### src/rtl/fsm_mon_pkg.sv
// Shared types and helpers for the FSM state monitor.
package fsm_mon_pkg;

    typedef enum logic [1:0] {
        IDLE  = 2'd0,
        TRACK = 2'd1,
        FAULT = 2'd2
    } mon_state_e;

    // Flat bit position of the prev->next entry in the transition mask.
    function automatic int unsigned trans_idx(input int unsigned prev,
                                              input int unsigned next,
                                              input int unsigned n);
        return prev * n + next;
    endfunction

endpackage

### src/rtl/sat_counter.sv
// Up-counter with synchronous clear that holds at MAX instead of wrapping.
module sat_counter #(
    parameter int unsigned    W   = 8,
    parameter logic [W-1:0]   MAX = '1
) (
    input  logic         clk,
    input  logic         clr,
    input  logic         inc,
    output logic [W-1:0] count_o,
    output logic         max_o
);

    logic [W-1:0] count_q, count_d;

    always_comb begin
        count_d = count_q;
        if (clr) begin
            count_d = '0;
        end else if (inc && (count_q != MAX)) begin
            count_d = count_q + W'(1);
        end
    end

    always_ff @(posedge clk) begin
        count_q <= count_d;
    end

    assign count_o = count_q;
    assign max_o   = (count_q == MAX);

endmodule

### src/rtl/fsm_state_monitor.sv
// Runtime checker for a small FSM: tracks visited states, illegal encodings,
// disallowed transitions and stuck conditions from the sampled state bus.
module fsm_state_monitor
    import fsm_mon_pkg::*;
#(
    parameter int unsigned                        SW          = 2,
    parameter int unsigned                        NUM_STATES  = 3,
    parameter logic [NUM_STATES*NUM_STATES-1:0]   ALLOWED     = '1,
    parameter int unsigned                        STUCK_LIMIT = 8,
    parameter int unsigned                        CW          = 8
) (
    input  logic                  clk,
    input  logic                  rst,
    input  logic                  clear,
    input  logic                  state_valid,
    input  logic [SW-1:0]         state_in,
    output logic [NUM_STATES-1:0] visited,
    output logic                  all_visited,
    output logic                  illegal_state,
    output logic                  bad_transition,
    output logic                  stuck,
    output logic [CW-1:0]         trans_count,
    output logic [1:0]            mon_state
);

    localparam int unsigned STW    = $clog2(STUCK_LIMIT + 1);
    localparam int unsigned IW     = (NUM_STATES > 1) ? $clog2(NUM_STATES * NUM_STATES) : 1;
    localparam logic [SW:0] NS_LIM = (SW + 1)'(NUM_STATES);

    if (NUM_STATES > (2 ** SW)) begin : g_param_chk
        $error("fsm_state_monitor: NUM_STATES does not fit in SW bits");
    end

    mon_state_e            state_q, state_d;
    logic [SW-1:0]         prev_q;
    logic [NUM_STATES-1:0] visited_q, visited_d;
    logic                  all_visited_q, illegal_q, bad_q;

    logic                  sclr, legal, same;
    logic [IW-1:0]         idx;
    logic                  ev_vis, ev_ill, ev_bad, ev_stay_clr, ev_stay_inc, ev_trans;
    logic [STW-1:0]        stay_cnt;
    logic                  stay_max, trans_max;

    assign sclr  = rst | clear;
    assign legal = ({1'b0, state_in} < NS_LIM);
    assign same  = (state_in == prev_q);
    assign idx   = IW'(trans_idx(32'(prev_q), 32'(state_in), NUM_STATES));

    always_ff @(posedge clk) begin
        if (sclr) begin
            state_q <= IDLE;
        end else begin
            state_q <= state_d;
        end
    end

    always_comb begin
        state_d = state_q;
        case (state_q)
            IDLE:    if (state_valid) state_d = legal ? TRACK : FAULT;
            TRACK:   if (state_valid && !legal) state_d = FAULT;
            default: state_d = state_q;
        endcase
    end

    // FAULT decodes to no events, which freezes every tracked quantity.
    always_comb begin
        ev_vis      = 1'b0;
        ev_ill      = 1'b0;
        ev_bad      = 1'b0;
        ev_stay_clr = 1'b0;
        ev_stay_inc = 1'b0;
        ev_trans    = 1'b0;
        if (state_valid) begin
            case (state_q)
                IDLE: begin
                    if (legal) begin
                        ev_vis      = 1'b1;
                        ev_stay_clr = 1'b1;
                    end else begin
                        ev_ill = 1'b1;
                    end
                end
                TRACK: begin
                    if (!legal) begin
                        ev_ill = 1'b1;
                    end else if (same) begin
                        ev_stay_inc = 1'b1;
                    end else begin
                        ev_trans    = 1'b1;
                        ev_vis      = 1'b1;
                        ev_stay_clr = 1'b1;
                        ev_bad      = ~ALLOWED[idx];
                    end
                end
                default: ;
            endcase
        end
    end

    assign visited_d = visited_q | (ev_vis ? (NUM_STATES'(1) << state_in) : '0);

    always_ff @(posedge clk) begin
        if (sclr) begin
            prev_q        <= '0;
            visited_q     <= '0;
            all_visited_q <= 1'b0;
            illegal_q     <= 1'b0;
            bad_q         <= 1'b0;
        end else begin
            if (ev_vis) prev_q <= state_in;
            visited_q     <= visited_d;
            all_visited_q <= &visited_d;
            if (ev_ill) illegal_q <= 1'b1;
            if (ev_bad) bad_q     <= 1'b1;
        end
    end

    sat_counter #(.W(CW)) u_trans_cnt (
        .clk     (clk),
        .clr     (sclr),
        .inc     (ev_trans & ~trans_max),
        .count_o (trans_count),
        .max_o   (trans_max)
    );

    sat_counter #(.W(STW), .MAX(STW'(STUCK_LIMIT))) u_stay_cnt (
        .clk     (clk),
        .clr     (sclr | ev_stay_clr),
        .inc     (ev_stay_inc & ~stay_max),
        .count_o (stay_cnt),
        .max_o   (stay_max)
    );

    assign visited        = visited_q;
    assign all_visited    = all_visited_q;
    assign illegal_state  = illegal_q;
    assign bad_transition = bad_q;
    assign stuck          = (stay_cnt == STW'(STUCK_LIMIT));
    assign mon_state      = state_q;

endmodule

### config.mk
export PLATFORM = ihp-sg13g2
export DESIGN_NAME = fsm_state_monitor
export DESIGN_NICKNAME = d
export VERILOG_FILES = /design/src/rtl/fsm_mon_pkg.sv /design/src/rtl/sat_counter.sv /design/src/rtl/fsm_state_monitor.sv
export SDC_FILE = /design/constraint.sdc
export NUM_CORES = 1
export LEC_CHECK = 0
export BUFFER_PORTS_ARGS = -buffer_cell sg13g2_buf_2
export CAP_MARGIN = 10
export CORE_MARGIN = 20
export CORE_UTILIZATION = 25
export DETAILED_ROUTE_END_ITERATION = 16
export PLACE_DENSITY = 0.49
export SYNTH_ARGS = -nofsm -noshare
export SYNTH_HDL_FRONTEND = slang
export SYNTH_SLANG_ARGS = --single-unit
### constraint.sdc
create_clock -name clk -period 1.55 [get_ports clk]
set_clock_uncertainty 0.1 [all_clocks]
set_input_delay 0.465 -clock clk [delete_from_list [all_inputs] [get_ports clk]]
set_output_delay 0.465 -clock clk [all_outputs]
set_load 0.1 [all_outputs]
# After elaboration in Yosys (flattened, before gate mapping)
# Memories as Yosys holds them, arrays and structs flattened.
# Cells that the tools add are included.
# totals
in_bits,6
mem_bits_ro,16
out_inout_bits,17
register_bits,22
n_memories,1
wordCells,65
# op_classes
n_shift,1
bitwise,8
reduce_logical,9
order_cmp,2
muxes,24
eq_ne,8
add_sub_neg,3
n_mul,1
# memory_table
name,words,word_bits,read_ports,rd_clocked_by_memory_dff,wr,line_no,rtl
(no name shown),16,1,1,0,0,fsm_state_monitor.sv:94,ev_bad = ~ALLOWED[idx];
# ops
op,n
$mux 1,18
$add 8x1->8 const B,1
$eq 8x8->1 const B,1
$ne 8x8->1 const B,1
$mux 2,3
$reduce_and 3->1,2
$lt 4x5->1 const B,1
$add 4x1->4 const B,1
$add 4x2->4,1
$eq 4x4->1 const B,1
$mul 2x2->4 const B,1
$ne 2x2->1 const B,2
$ne 4x4->1 const B,1
$pmux 2 s2,1
$logic_and 1x1->1,3
$mux 3,1
$not 1->1,3
$or 3x3->3,1
$shl 1x2->3 const A,1
$and 1x1->1,2
$eq 2x1->1 const B,1
$eq 2x2->1,1
$logic_not 2->1,1
$lt 2x2->1 const B,1
other kinds (5),6

# Logic depth before layout (Yosys ltp)
# Gate-level depths: netlist (run 1).
# logic_depth
depth_word,9
mapped_depth,6
ltp_nobuf,4

# Modules after synthesis
# From an unflattened synthesis (run 1), not the netlist that was laid out.
# hier_totals
hier_cells,142
area_unflattened_um2,2159.1
# modules_own_cells
module,area_each_um2,cells_each,seq_area_each_um2,n_inst
fsm_state_monitor,1034.2,77,440.9,1
sat_counter (u_trans_cnt),772.9,45,391.9,1
sat_counter (u_stay_cnt),352.0,20,196.0,1

# Worst setup path after synthesis (run 1)
# Ideal clock, no wire load.
# synth_timing
kind,register to register
from,register u_stay_cnt.count_q[0] (netlist: u_stay_cnt.count_o[0])
to,register u_stay_cnt.count_q[0] (netlist: u_stay_cnt.count_o[0])
required_ns,1.324
path_stages_with_launch,4
n_path_buf,0
arrival_time_ns,1.935
setup_slack_ns,-0.611
synth_period_minus_slack_ns,2.161
cell_sequence,dfrbpq_1 > nor4_1 > or4_1 > a21oi_1
# synth_between
elab_chain_len,4
word_cells_on_any_way,6
# synth_lines
element,line_no,rtl
"start, declared",sat_counter.sv:13,"logic [W-1:0] count_q, count_d;"
"start signal, assigned",sat_counter.sv:25,count_q <= count_d;
$eq 4x4->1,n/a,
named net stuck,fsm_state_monitor.sv:21,"output logic stuck,"
$not 1->1,fsm_state_monitor.sv:131,".inc (ev_stay_inc & ~stay_max),"
$and 1x1->1,fsm_state_monitor.sv:131,
$logic_and 1x1->1,sat_counter.sv:19,end else if (inc && (count_q != MAX)) begin
# The timed path passes the listed nets, and every way through them passes these cells.
# A chain may end at the register's enable or synchronous reset.

# Worst setup path in the final report (run 1)
# layout_timing
from,register u_stay_cnt.count_q[0] (netlist: u_stay_cnt.count_o[0])
to,output stuck
# layout_between
elab_chain_len,1
# layout_lines
element,line_no,rtl
$eq 4x4->1,fsm_state_monitor.sv:140,assign stuck = (stay_cnt == STW'(STUCK_LIMIT));
"end, declared",fsm_state_monitor.sv:21,
# Every way passes these cells.

==> results of run 1 <==
kinds of logic (layout without fill, tap and decap cells):
group,after synthesis,after routing,share of synthesized area (%)
AOI/OAI and AO/OA,23,23,11.1
xor gates and xnor gates,4,4,2.74
buffers and inverters,16,54,6.86
DFF,21,21,48.6
muxes,3,3,2.57
other,2,22,0.686
and+or+nand+nor,60,60,27.4
state kept, by name, summed over array words and instances, names as in the netlist:
signal               count
u_trans_cnt.count_o      8
u_stay_cnt.count_o       4
visited                  3
mon_state                2
prev_q                   2
all_visited              1
illegal_state            1
synth_stat cells (all sizes together) (3+ instances only):
library cell,n
nor2b,3
nand3,7
nor3,3
inv,10
nor2,9
a221oi,4
nand2,12
dfrbpq,21
and2,6
and4,6
buf,6
or4,3
mux2,3
a21oi,12
nor4,3
o21ai,5
layout make-up:
| class | instances | area [um^2] |
|---|---|---|
| clock inverter | 3 | 16.3 |
| multi-input combinational | 90 | 940 |
| clock buffer | 5 | 72.6 |
| tie | 22 | 160 |
| fill | 555 | 5400 |
| sequential | 21 | 1030 |
| inverter | 10 | 54.4 |
| timing repair buffer | 36 | 301 |
per-stage QoR:
step	setup WS [ns]	utilization (%)	TNS [ns]	power (mW)
2_1_floorplan	0.0519	-	0	0.813
3_3_place_gp	-0.0164	31.2	-0.0208	0.832
3_5_place_dp	-0.0168	31.2	-0.0202	0.833
4_1_cts	0.110	32.3	0	1.10
5_1_grt	0.0826	32.3	0	1.13
6_report	0.128	32.3	0	1.08
critical path: stages (launching register included):
cell and delay (ns):
dfrbpq_1 0.24, nor4_2 0.18, buf_2 0.25
per-layer routing:
layer	GRT usage [%]	part of all wire (%)	wire [um]	vias up
Metal5	0	0	0	-
Metal4	0	0.12	5	0
Metal3	5.38	42	1750	4
Metal2	8.99	58	2380	423
Metal1	-	-	-	561
power breakdown:
part | switching, mW | internal (mW)
Sequential | 0.00355 | 0.738
Clock | 0.133 | 0.125
Combinational | 0.0599 | 0.0225
Total | 0.196 | 0.885
path summary, 6_finish.rpt:
path | depth (start not counted) | end | start | slack (ns)
setup / recovery | 2 | stuck | u_stay_cnt.count_o[0]$_SDFFE_PP0P_ | 0.13
hold / removal | 2 | illegal_state$_SDFFE_PP0P_ | illegal_state$_SDFFE_PP0P_ | 0.21
setup reg to reg | 6 | u_trans_cnt.count_o[3]$_SDFFE_PP0P_ | prev_q[0]$_SDFFE_PP0P_ | 0.30
hold reg to reg | 2 | illegal_state$_SDFFE_PP0P_ | illegal_state$_SDFFE_PP0P_ | 0.21
==> flow_metrics.py, run 1 <==
metrics = {
    "status": {
        "outcome": "finished clean",
    },
    "route": {
        "postRouteAntennaNets": 0,
        "drcViolationCount": 0,
        "routedWlPerCell_um": 22.1,
        "drt_iter0_drc": 44,
        "firstDrtPassIters": 4,
        "via_per_inst": 5.28,
        "vias": 988,
        "wl_mm": 4.14,
    },
    "yosys": {
        "yosysUniqueCellTypes": 32,
        "synth_seq_area_share_pct": 48.6,
        "syn_area_per_cell_um2": 16.4,
        "synth_warnings": 1,
        "syn_inst": 129,
        "yosys-top-cells-area": "dfrbpq_1 49%, a21oi_1 5.1%, nand2_1 4.1%, and4_1 3.4%, nor2_1 3.1%",
        "synth_top_area_cell": "dfrbpq_1",
        "synth_top_area_share_pct": 48.6,
        "ys.flop_type": "dfrbpq_1",
        "ys_ff_latch": 21,
        "synthesis.area_um2": 2120,
    },
    "floorplan": {
        "rows": 23,
        "die_h_um": 132,
        "die_w_um": 132,
        "dieArea_um2": 17400,
        "start_util_pct": 26.6,
        "num_io_pins": 23,
        "coreArea_um2": 7970,
        "tap_cells": 0,
    },
    "sta": {
        "final_hold_viol_count": 0,
        "drv_fanout": 0,
        "max_slew.worst_pin.slew_ns": 0.238,
        "slew-limit-headroom_pct": 90.5,
        "finalCritPeriodShare_pct": 91.7,
        "finalSetupViolations": 0,
        "clock.fmax_mhz": 703,
        "slew_violations": 0,
        "rsz0062_at_grt": "no",
        "whs_ns": 0.208,
        "fin_crit_ns": 1.42,
    },
    "global_routing": {
        "grt_pass1_vias": 1083,
        "grt_util_all_layers_pct": 3.48,
        "grt_max_degree": 9,
        "grt_pass1_wl_mm": 6.79,
        "grt_antenna_before_repair": 0,
        "grt_overflow": 0,
    },
    "cts": {
        "cts_hold_buf": 0,
        "cts_resized": 0,
        "cts_setup_buffers": 0,
        "clkLatencyLatePin_ns": 0.19,
        "cts_tree": "done",
        "cts.root.buffer_cell": "buf_4",
        "htree_num_levels": 2,
        "cts.clk_slew.worst_paths_ns": 0.05,
        "cts.sinks": 21,
        "cts_buffer_depth": 2,
        "cts_inserted_buffers": 5,
    },
    "finish": {
        "final_cell_mix": "22 x buf_2, 21 x dfrbpq_1, 21 x tiehi",
        "final_common_cell": "buf_2",
        "nets": 192,
        "postLayoutCellArea_um2": 2570,
        "diodes": 0,
        "final_cells": 187,
        "syn2layout_area_growth_pct": 21.5,
        "drive_above_1_share_pct": 15.5,
    },
    "power_and_ir_drop": {
        "p_leak_nw": 339,
        "power_density_nw_per_um2": 421,
        "peakVddDrop_mv": 1.49,
    },
    "critical_path": {
        "crit_required_ns": 0.98,
        "cp.arrival_ns": 0.86,
        "end_kind": "output pin",
        "worstSetupStartpointType": "flop",
        "cp_max_fo": 7,
        "path_class": "reg -> out",
    },
    "job": {
        "timing.max_cap.violations": 0,
    },
    "placed_design": {
        "numPortBuffers": 21,
        "place_congestion": 0.499,
        "dp_hpwl_mm": 3.29,
        "placed_cell_area_um2": 2480,
        "dp_cells": 179,
    },
    "hold_path": {
        "hold_class": "reg -> reg",
    },
}
(Power assumes the default switching activity.)
==> inputs of run 2 (changes only) <==
ABC_AREA = 1   (was unset)
==> flow_metrics.py, run 2 <==
metrics = {
    "status": {
        "outcome": "finished clean",
    },
    "sta": {
        "slew_violations": 0,
        "finalCritPeriodShare_pct": 92.5,
        "layout_setup_ws_ns": 0.117,
        "fin_crit_ns": 1.43,
        "clock.fmax_mhz": 698,
        "whs_ns": 0.203,
        "fin_tns_setup_ns": 0,
        "final_hold_viol_count": 0,
        "slew-limit-headroom_pct": 85.3,
        "rsz0062_at_grt": "no",
        "max_slew.worst_pin.slew_ns": 0.369,
        "finalSetupViolations": 0,
        "drv_fanout": 0,
    },
    "route": {
        "vias": 904,
        "firstDrtPassIters": 3,
        "drt_iter0_drc": 45,
        "wl_mm": 3.42,
        "via_per_inst": 4.91,
        "postRouteAntennaNets": 0,
        "routedWlPerCell_um": 18.6,
        "drcViolationCount": 0,
    },
    "power_and_ir_drop": {
        "clkPwrFrac_pct": 23.7,
        "p_comb_share_pct": 6.2,
        "p_total_mw": 1.06,
        "seqPwrFrac_pct": 70.1,
        "peakVddDrop_mv": 3.75,
        "power_density_nw_per_um2": 442,
        "p_int_mw": 0.879,
        "power.switching_mw": 0.179,
        "p_leak_nw": 310,
        "sw_frac_of_total_pct": 16.9,
    },
    "placed_design": {
        "place_ws_ns": 0.0542,
        "dp_cells": 176,
        "place_congestion": 0.498,
        "placed_cell_area_um2": 2300,
        "numPortBuffers": 21,
        "dp_hpwl_mm": 2.77,
    },
    "yosys": {
        "synthXorXnorAreaFrac_pct": 5.18,
        "synth_top_area_share_pct": 52.4,
        "ys.flop_type": "dfrbpq_1",
        "synth_common_cells": "30 x nand2_1, 21 x dfrbpq_1, 20 x nor2_1",
        "muxShareOfSynthArea_pct": 0,
        "synth_comb_area_leader": "simple AND/OR/NAND/NOR gates",
        "syn_inst": 135,
        "synth_top_area_cell": "dfrbpq_1",
        "synth_compound_area_share_pct": 6.47,
        "synthesis.area_um2": 1960,
        "yosys-top-cells-area": "dfrbpq_1 52%, nand2_1 11%, nor2_1 7.4%, a21oi_1 5.1%, inv_1 4.7%",
        "yosysUniqueCellTypes": 23,
        "ys_ff_latch": 21,
        "syn_area_per_cell_um2": 14.5,
        "yosysMostFrequentCell": "nand2_1",
        "synth_seq_area_share_pct": 52.4,
        "synthSimpleGateAreaFrac_pct": 29.4,
        "synth_warnings": 1,
    },
    "job": {
        "timing.max_cap.violations": 0,
    },
    "cts": {
        "cts.root.buffer_cell": "buf_4",
        "cts_setup_buffers": 0,
        "clkLatencyLatePin_ns": 0.19,
        "cts.sinks": 21,
        "cts_inserted_buffers": 5,
        "cts_resized": 0,
        "cts.clk_slew.worst_paths_ns": 0.05,
        "htree_num_levels": 2,
        "cts_hold_buf": 0,
        "cts_buffer_depth": 2,
        "cts_tree": "done",
    },
    "global_routing": {
        "grt_pass1_vias": 931,
        "grt_overflow": 0,
        "grt_max_degree": 8,
        "grtUsagemetal2_pct": 7.33,
        "grt_util_metal4_pct": 0,
        "grt_pass1_wl_mm": 5.44,
        "grt_util_all_layers_pct": 3.18,
        "grtUsagemetal3_pct": 5.56,
        "grt-busiest-layer": "Metal2",
        "grt_antenna_before_repair": 0,
    },
    "finish": {
        "postLayoutCellArea_um2": 2390,
        "final_cells": 184,
        "final_cell_mix": "30 x nand2_1, 21 x dfrbpq_1, 21 x tiehi, 21 x buf_2, 20 x inv_1",
        "syn2layout_area_growth_pct": 21.8,
        "largest_reg_flops": 8,
        "final_common_cell": "nand2_1",
        "nets": 189,
        "diodes": 0,
        "finish.utilization_pct": 32.6,
        "drive_above_1_share_pct": 17.9,
    },
    "floorplan": {
        "rows": 22,
        "die_w_um": 129,
        "coreArea_um2": 7340,
        "start_util_pct": 26.7,
        "die_h_um": 129,
        "dieArea_um2": 16500,
        "num_io_pins": 23,
        "tap_cells": 0,
    },
    "critical_path": {
        "cp.arrival_ns": 0.87,
        "crit_required_ns": 0.98,
        "path_class": "reg -> out",
        "cp_max_fo": 3,
        "end_kind": "output pin",
        "worstSetupStartpointType": "flop",
    },
    "hold_path": {
        "hold_class": "reg -> reg",
    },
}
## run 2: kinds of logic after synthesis
kind of cell | Yosys count
and+or+nand+nor | 71
DFF | 21
buffers and inverters | 20
AOI/OAI and AO/OA | 14
xor gates and xnor gates | 7
other | 2
## run 2: path summary, 6_finish.rpt
check                                                            to  slack (ns)  cells after the start                           startpoint
worst min register to register           illegal_state$_SDFFE_PP0P_        0.20                      2           illegal_state$_SDFFE_PP0P_
worst max register to register  u_trans_cnt.count_o[2]$_SDFFE_PP0P_        0.28                      6  u_trans_cnt.count_o[1]$_SDFFE_PP0P_
worst max-delay path                                          stuck        0.12                      4   u_stay_cnt.count_o[0]$_SDFFE_PP0P_
worst min-delay path                     illegal_state$_SDFFE_PP0P_        0.20                      2           illegal_state$_SDFFE_PP0P_
## run 2: area by class of cell
| cell class | count | area [um^2] |
|---|---|---|
| Clock buffer | 5 | 72.6 |
| Clock inverter | 3 | 16.3 |
| Fill cell | 517 | 4950 |
| Inverter | 18 | 99.8 |
| Multi-Input combinational cell | 92 | 809 |
| Sequential cell | 21 | 1030 |
| Tie cell | 22 | 160 |
| Timing Repair Buffer | 23 | 205 |
## run 2: layer usage
metal / wire [um] / share of wire [%]
Metal5: 0 / 0
Metal3: 1600 / 47
Metal4: 33 / 0.97
Metal2: 1780 / 52
## run 2: worst max-delay path: stages (launching register included)
cell      delay (ns)
dfrbpq_1        0.20
nor2_1          0.11
nand2_1         0.08
nor2_2          0.07
buf_2           0.22
## run 2: power groups by stage
| stage | clock network (mW) | logic (mW) | registers [mW] |
|---|---|---|---|
| final | 0.251 | 0.0651 | 0.742 |
| after global routing | 0.290 | 0.0719 | 0.741 |
| after CTS | 0.263 | 0.0650 | 0.741 |
| after detailed placement | 0 | 0.0648 | 0.751 |
| after global placement | 0 | 0.0642 | 0.751 |
| after floorplan | 0 | 0.0330 | 0.767 |
